File: src/rtl/lieat_idu_oitf_fifo.sv
// Outstanding-instruction tracking FIFO: in-order allocate/retire, out-of-order completion by tag,
// with RAW/WAW hazard detection for dispatch and an early RAW check for the IFU rs1 read.
module lieat_idu_oitf_fifo #(
  parameter int unsigned DEPTH   = 4,
  parameter int unsigned RGIDX_W = 5,
  parameter int unsigned TAG_W   = $clog2(DEPTH)
) (
  input  logic               clk,
  input  logic               rst,
  input  logic               disp_ena,
  output logic               disp_rdy,
  output logic [TAG_W-1:0]   disp_tag,
  input  logic               disp_rs1en,
  input  logic               disp_rs2en,
  input  logic               disp_rdwen,
  input  logic [RGIDX_W-1:0] disp_rs1,
  input  logic [RGIDX_W-1:0] disp_rs2,
  input  logic [RGIDX_W-1:0] disp_rd,
  input  logic               cmpl_ena,
  input  logic [TAG_W-1:0]   cmpl_tag,
  input  logic               flush,
  input  logic [RGIDX_W-1:0] ifu_dep_rs1,
  input  logic [RGIDX_W-1:0] wbu_dep_rd,
  output logic               raw_dep,
  output logic               waw_dep,
  output logic               ifu_dep,
  output logic               oitf_empty,
  output logic               oitf_full,
  output logic [TAG_W:0]     oitf_cnt
);

  logic [DEPTH-1:0]   valid_q, valid_d;
  logic [DEPTH-1:0]   done_q, done_d;
  logic [DEPTH-1:0]   rdwen_q, rdwen_d;
  logic [RGIDX_W-1:0] rd_q [DEPTH];
  logic [RGIDX_W-1:0] rd_d [DEPTH];
  logic [TAG_W:0]     wptr_q, wptr_d;
  logic [TAG_W:0]     rptr_q, rptr_d;

  logic [TAG_W-1:0] widx, ridx;
  logic             retire;

  assign widx = wptr_q[TAG_W-1:0];
  assign ridx = rptr_q[TAG_W-1:0];

  // MSB is the wrap bit: equal index with differing wrap means full.
  assign oitf_full  = (widx == ridx) && (wptr_q[TAG_W] != rptr_q[TAG_W]);
  assign oitf_empty = (wptr_q == rptr_q);
  assign oitf_cnt   = wptr_q - rptr_q;
  assign disp_rdy   = ~oitf_full;
  assign disp_tag   = widx;
  assign retire     = valid_q[ridx] & done_q[ridx];

  always_comb begin
    valid_d = valid_q;
    done_d  = done_q;
    rdwen_d = rdwen_q;
    rd_d    = rd_q;
    wptr_d  = wptr_q;
    rptr_d  = rptr_q;
    if (flush) begin
      valid_d = '0;
      done_d  = '0;
      wptr_d  = '0;
      rptr_d  = '0;
    end else begin
      if (retire) begin
        valid_d[ridx] = 1'b0;
        done_d[ridx]  = 1'b0;
        rptr_d        = rptr_q + (TAG_W + 1)'(1);
      end
      if (cmpl_ena && valid_q[cmpl_tag] && !done_q[cmpl_tag]) begin
        done_d[cmpl_tag] = 1'b1;
      end
      // Never collides with the retiring slot: widx == ridx only when empty or full.
      if (disp_ena && disp_rdy) begin
        valid_d[widx] = 1'b1;
        done_d[widx]  = 1'b0;
        rdwen_d[widx] = disp_rdwen & (disp_rd != '0);
        rd_d[widx]    = disp_rd;
        wptr_d        = wptr_q + (TAG_W + 1)'(1);
      end
    end
  end

  always_ff @(posedge clk) begin
    if (rst) begin
      valid_q <= '0;
      done_q  <= '0;
      rdwen_q <= '0;
      wptr_q  <= '0;
      rptr_q  <= '0;
      for (int unsigned i = 0; i < DEPTH; i++) begin
        rd_q[i] <= '0;
      end
    end else begin
      valid_q <= valid_d;
      done_q  <= done_d;
      rdwen_q <= rdwen_d;
      wptr_q  <= wptr_d;
      rptr_q  <= rptr_d;
      for (int unsigned i = 0; i < DEPTH; i++) begin
        rd_q[i] <= rd_d[i];
      end
    end
  end

  always_comb begin
    logic pend, live;
    raw_dep = 1'b0;
    waw_dep = 1'b0;
    ifu_dep = 1'b0;
    for (int unsigned i = 0; i < DEPTH; i++) begin
      pend = valid_q[i] & ~done_q[i] & rdwen_q[i];
      // A completion in this very cycle already resolves the dispatch-side hazard.
      live = pend & ~(cmpl_ena & (cmpl_tag == TAG_W'(i)));
      if (live && ((disp_rs1en && disp_rs1 == rd_q[i]) || (disp_rs2en && disp_rs2 == rd_q[i]))) begin
        raw_dep = 1'b1;
      end
      if (live && wbu_dep_rd == rd_q[i]) begin
        waw_dep = 1'b1;
      end
      if (pend && ifu_dep_rs1 == rd_q[i]) begin
        ifu_dep = 1'b1;
      end
    end
  end

endmodule

File: config.mk
export PLATFORM = asap7
export DESIGN_NAME = lieat_idu_oitf_fifo
export DESIGN_NICKNAME = d
export VERILOG_FILES = /design/src/rtl/lieat_idu_oitf_fifo.sv
export SDC_FILE = /design/constraint.sdc
export NUM_CORES = 1
export LEC_CHECK = 0
export ABC_CLOCK_PERIOD_IN_PS = 397
export BUFFER_PORTS_ARGS = -buffer_cell BUFx4_ASAP7_75t_R
export CORE_MARGIN = 0.75
export CORE_UTILIZATION = 29
export CORNER = TC
export DETAILED_ROUTE_END_ITERATION = 6
export HOLD_SLACK_MARGIN = 6.0
export PLACE_DENSITY = 0.48
export RECOVER_POWER = 100
export SYNTH_ARGS = -nofsm -noshare
export SYNTH_HDL_FRONTEND = slang
export SYNTH_SLANG_ARGS = --single-unit
export TNS_END_PERCENT = 20
File: constraint.sdc
# times in ps, capacitances in fF
create_clock -name clk -period 397 [get_ports clk]
set_clock_uncertainty 15 [all_clocks]
set_input_delay 39.7 -clock clk [delete_from_list [all_inputs] [get_ports clk]]
set_output_delay 39.7 -clock clk [all_outputs]
set_load 5 [all_outputs]
==> impl_results.md, run 1 <==
- Outcome: finished, final reports clean
- Post-route clock period utilization: 0.9643
- First-pass GRT wire length: 1605 µm
- Slew Limit Fails: 0
- Mean post-synth cell area: 0.1349 µm²
- R2r worst-path depth: 6
- Most common flop cell mapped by yosys: DFFHQNx1
- Routed len/inst: 2.285 µm
- Placed insts: 444
- Sum Neg Setup Slack: 0 ps
- Initial Util: 0.2952
- Post-DP HPWL: 814.6 µm
- CP startpoint kind: flop
- Hold Path End: rd_q[19]
- Clock Tree Root: BUFx4
- Syn nets: 362
- Hold crit path type: input port to flop
- Area delta synth->final: 14.92%
- Total clock buffers created by CTS: 5
- # diodes: 0
- Relative slew slack: 0.5930
- Worst-Skew Late Latency: 56 ps
- Share of layout cells above drive strength 1: 0.5328
- Tot GR Track Use: 0.06802
- I/O pin count: 46
- Routed vias: 3187
- Setup bufs post-CTS: 0
- Post-route cell area: 50.53 µm²
- Worst r2r src: rptr_q[0]
- Max-cap violations: 0
- Core ar.: 148.9 µm²
- CTS clk-pin slew, worst paths: 26 ps
- Filler cells: 713
- Slew @ Worst Pin: 130.2 ps
- Synth top area share: 0.2808
- TritonCTS Sinks: 38
- Setup Viol. Count Final: 0
- Synth area leader: XOR2x2
- Min Tclk post-route: 382.8 ps
- Detailed Routing Iterations Pass 1: 3
- Worst reg2reg setup slack: 86 ps
- Detailed-route DRC error count: 0
- H-tree levels: 2
- Die X: 13.81 µm
- Unrepaired setup endpoints after global routing: no
- Hold-critical path depth: 2
- Clock buffer depth: 2
- Vias in the first global route: 2877
- Max stage delay on crit path: 78 ps
- Endpoint type of the worst setup path: output pin
- Hold Slack: 9.888 ps
- Top cells by area, synth: XOR2x2 28%, DFFHQNx1 25%, OA211x2 7.7%, NAND2x1 5.4%, AND4x1 4.9%
- Die Span Y: 13.81 µm
- Asr flop ratio synth: 0
- Hold buffers post-CTS: 0
- Most frequent cell after synthesis: XOR2x2
- Final Hold Fails: 0
- Critical Path AT: 328 ps
- Seq/Total Area, Yosys: 0.2520
- Nets: 401
- Post-synthesis cell type count: 32
- Hold Startpoint: disp_rd[4]
- CTS tree: done
- Largest net degree at the start of global routing: 25
- Synth Warn #: 1
- Final setup margin: 14.18 ps
- Static leakage: 45.29 nW
- #FFs+latches synth: 38
- Worst VDD drop: 1.769 mV
- Crit Path Max Fanout: 5
- Kind of critical path: flop to output pin
- Pre-CTS setup slack: 80.16 ps
- Final wirelength: 1042 µm
- Top cells by count, synth: 77 x XOR2x2, 38 x DFFHQNx1, 29 x OA211x2, 27 x NAND2x1, 22 x INVx1
- Cell Area, Placed: 49.63 µm²
- Synthesized cell area: 43.97 µm²
- Initial DRC Count: 51
- Gates resized, CTS repair: 0
- F_max: 2.612 GHz
- Worst reg2reg endpoint: rd_q[19]
- Die area: 190.8 µm²
- IO Port Bufs: 45
- Overflow after GRT: 0
- Crit path max-delay cell type: DFFHQNx1
- Critical Path RT: 342 ps
- Final ANT Viol Nets: 0
- Pwr dens: 5257 nW/µm²
- CP cell instances: XOR2x2 > AND4x1 > OA211x2 > AO32x1 > OR4x1 > BUFx4
- GPL Wtd Cong: 0.5327
- Vias per Instance: 6.989
- Filler-free cell count of the finished design: 456
- FP Rows: 45
- Mapped Cells: 326
cells in the final DEF, fill, tap and decap left out, types with 2 or more instances in the layout:
cell type | Yosys | layout
AO32x1 | 5 | 5
OR2x2 | 2 | 2
AND5x1 | 5 | 5
OR4x1 | 7 | 7
AND2x2 | 11 | 11
BUFx2 | 13 | 5
OA211x2 | 29 | 29
XOR2x2 | 77 | 77
AO21x1 | 5 | 5
OR3x1 | 9 | 9
AND3x1 | 16 | 16
BUFx4 | 0 | 50
XNOR2x2 | 3 | 3
NAND2x1 | 27 | 31
INVx1 | 22 | 22
NOR2x1 | 5 | 5
AND4x1 | 21 | 21
BUFx10 | 0 | 2
OA21x2 | 10 | 10
DFFHQNx1 | 38 | 38
AOI21x1 | 2 | 2
registers in the layout, indices dropped and copies added, names as in the netlist:
signal / cells
done_q: 4
rd_q: 20
rdwen_q: 4
rptr_q: 3
valid_q: 4
wptr_q: 3
critical path: cells and delay by family (launching register included):
kind                      cells  cell delay, ps
and+or+nand+nor               2              56
AOI/OAI and AO/OA             2              65
xor gates and xnor gates      1              39
buffers and inverters         1              33
DFF                           1              78
power by group:
| group | internal [mW] | switching, mW | leakage, nW |
|---|---|---|---|
| combinational | 0.0370 | 0.0237 | 35.6 |
| sequential | 0.116 | 0.00467 | 8.37 |
| clock | 0.0448 | 0.0398 | 1.29 |
through the flow:
step	total power [mW]	util
CTS	0.2673	0.3399
floorplan	0.1664	-
finish	0.2656	0.3393
detailed placement	0.1855	0.3332
global route	0.2731	0.3393
global placement	0.1857	0.3332
cell families after synthesis:
family	after synthesis	synth area share
simple gates	110	0.2434
xor+xnor	80	0.2918
compound gates	56	0.1462
buf+inv	41	0.06200
flops	38	0.2520
fa+ha+maj	1	0.004642
routing by layer:
metal | track usage | wire length [µm] | up-vias
M4 | 0.01408 | 55 | 39
M6 | 0 | 0 | 0
M2 | 0.1669 | 469 | 1768
M7 | 0 | 0 | -
M5 | 0.01907 | 32 | 0
M1 | - | - | 1213
M3 | 0.1298 | 484 | 167
worst max path at each step:
stage | start | endpoint | slack [ps] | cells past startpoint
after global placement | rd_q[8] | raw_dep | 84 | 6
after detailed placement | rd_q[7] | raw_dep | 80 | 6
after global routing | rd_q[7] | raw_dep | 6 | 6
final | rd_q[7] | raw_dep | 14 | 6
after CTS | rd_q[7] | raw_dep | 13 | 6
after floorplan | rptr_q[1] | wptr_q[2] | 92 | 6
cell type report:
cell class / instances / area, µm² / area share
clock buffers: 7 / 0.9185 / 0.01818
clock inverters: 1 / 0.07290 / 0.001443
inverters: 23 / 1.079 / 0.02135
multi-input cells: 247 / 29.80 / 0.5897
flip-flops and latches: 38 / 11.08 / 0.2193
well taps: 90 / 2.624 / 0.05193
repair buffers: 50 / 4.957 / 0.09810
Note: power is estimated with default switching activity, not from simulation.
==> inputs of run 2 (changes only) <==
CORE_UTILIZATION = 48   (was 29)
PLACE_DENSITY = 0.7   (was 0.48)
==> run 2 against run 1 <==
Via count up 0.78%. Power is 4.1% lower. Cell area down 1.3%. Flip-flop and latch count unchanged. Worst setup slack better by 1.7 ps. Count of clock-buffer cells in the layout stayed put. Clock power fell by 12%. Fmax grew 0.46%. Sequential power hardly changed. Hold slack improved by 3.7 ps. Critical path type unchanged. Largest power group unchanged.
==> impl_results.md, run 2 (synthesis results as in run 1) <==
- Outcome: finished, final reports clean (unchanged)
- Hold buffers post-CTS: 0 (unchanged)
- Critical Path AT: 326 ps (was 328 ps)
- Setup bufs post-CTS: 0 (unchanged)
- Relative slew slack: 0.5928 (was 0.5930)
- Detailed-route DRC error count: 0 (unchanged)
- Die area: 122.6 µm² (was 190.8 µm²)
- Core ar.: 90.32 µm² (was 148.9 µm²)
- Most frequent cells in the layout: 77 x XOR2x2, 45 x BUFx4, 38 x DFFHQNx1 (was 77 x XOR2x2, 50 x BUFx4, 38 x DFFHQNx1)
- CTS tree: done (unchanged)
- Die X: 11.07 µm (was 13.81 µm)
- Detailed Routing Iterations Pass 1: 4 (was 3)
- Cell Area, Placed: 49.05 µm² (was 49.63 µm²)
- Clock Tree Root: BUFx2 (was BUFx4)
- Min Tclk post-route: 381.1 ps (was 382.8 ps)
- Slew @ Worst Pin: 130.3 ps (was 130.2 ps)
- Worst-Skew Late Latency: 54 ps (was 56 ps)
- Final core utilization: 0.5522 (was 0.3393)
- Final ANT Viol Nets: 0 (unchanged)
- Sum Neg Setup Slack: 0 ps (unchanged)
- IO Port Bufs: 45 (unchanged)
- Nets: 402 (was 401)
- GPL Wtd Cong: 0.5698 (was 0.5327)
- Worst VDD drop: 1.308 mV (was 1.769 mV)
- # diodes: 0 (unchanged)
- H-tree levels: 2 (unchanged)
- Setup Viol. Count Final: 0 (unchanged)
- F_max: 2.624 GHz (was 2.612 GHz)
- Final wirelength: 936 µm (was 1042 µm)
- Overflow after GRT: 0 (unchanged)
- Commonest non-fill, non-tap cell in the layout: XOR2x2 (unchanged)
- I/O pin count: 46 (unchanged)
- Vias in the first global route: 2875 (was 2877)
- Gates resized, CTS repair: 0 (unchanged)
- FP Rows: 35 (was 45)
- Initial Util: 0.4868 (was 0.2952)
- Hold crit path type: input port to flop (unchanged)
- Post-DP HPWL: 724.3 µm (was 814.6 µm)
- Pwr dens: 5105 nW/µm² (was 5257 nW/µm²)
- Unrepaired setup endpoints after global routing: no (unchanged)
- First-pass GRT wire length: 1465 µm (was 1605 µm)
- Hold Slack: 13.63 ps (was 9.888 ps)
- Max-cap violations: 0 (unchanged)
- Routed len/inst: 2.142 µm (was 2.285 µm)
- Total clock buffers created by CTS: 5 (unchanged)
- Die Span Y: 11.07 µm (was 13.81 µm)
- Most flops, register: rd_q (unchanged)
- TritonCTS Sinks: 38 (unchanged)
- Vias per Instance: 7.350 (was 6.989)
- Critical Path RT: 342 ps (about the same)
- Area delta synth->final: 13.43% (was 14.92%)
- Post-route clock period utilization: 0.9599 (was 0.9643)
- Crit Path Max Fanout: 5 (unchanged)
- Static leakage: 45.10 nW (was 45.29 nW)
- CP startpoint kind: flop (unchanged)
- Clock buffer depth: 2 (unchanged)
- Tot GR Track Use: 0.09481 (was 0.06802)
- Largest net degree at the start of global routing: 25 (unchanged)
- CTS clk-pin slew, worst paths: 37 ps (was 26 ps)
- Initial DRC Count: 56 (was 51)
- Filler-free cell count of the finished design: 437 (was 456)
- Routed vias: 3212 (was 3187)
- Slew Limit Fails: 0 (unchanged)
- Placed insts: 424 (was 444)
- Kind of critical path: flop to output pin (unchanged)
- Final Hold Fails: 0 (unchanged)
- Share of layout cells above drive strength 1: 0.5341 (was 0.5328)
- Endpoint type of the worst setup path: output pin (unchanged)
- Number of flip-flops under the largest register name: 20 (unchanged)
- Post-route cell area: 49.88 µm² (was 50.53 µm²)
## run 2: changes by cell type in the layout (fill, tap and decap cells not counted)
cell,previous run,this run
BUFx2,5,11
BUFx4,50,45
## run 2: cell type report
class | count | area, µm²
Fill cell | 479 | 40.44
Timing Repair Buffer | 51 | 5.030
Inverter | 23 | 1.079
Multi-Input combinational cell | 247 | 29.80
Clock buffer | 7 | 0.7727
Tap cell | 70 | 2.041
Sequential cell | 38 | 11.08
Clock inverter | 1 | 0.07290
## run 2: worst max-delay path, stage by stage (launching register included)
cell      delay, ps
DFFHQNx1         81
XOR2x2           39
AND4x1           15
OA211x2          34
AO32x1           31
OR4x1            39
BUFx4            32
## run 2: power by group
part / leakage [nW] / internal (mW) / switching [mW]
Sequential: 8.37 / 0.115 / 0.00481
Combinational: 35.7 / 0.0371 / 0.0233
Clock: 1.03 / 0.0349 / 0.0392
Total: 45.1 / 0.187 / 0.0672
## run 2: final timing paths
kind | end | from | slack [ps] | cells past startpoint
hold reg to reg | done_q[1] | done_q[1] | 56 | 2
hold / removal | done_q[1] | cmpl_tag[1] | 14 | 4
setup / recovery | raw_dep | rd_q[9] | 16 | 6
setup reg to reg | wptr_q[2] | rptr_q[0] | 82 | 5
## run 2: per-layer routing
metal  track usage  routed length, µm  vias up
M1               -                  -     1215
M2          0.2345                392     1750
M3          0.1854                438      217
M4         0.01808                 82       30
M5         0.02221                 22        0
M6               0                  0        0
M7               0                  0        -
## run 2: per-stage QoR
stage,total power [mW],setup WS (ps)
finish,0.2546,15.93
global route,0.2614,7.337
CTS,0.2541,17.09
detailed placement,0.1848,84.05
global placement,0.1846,85.49
floorplan,0.1664,92.11
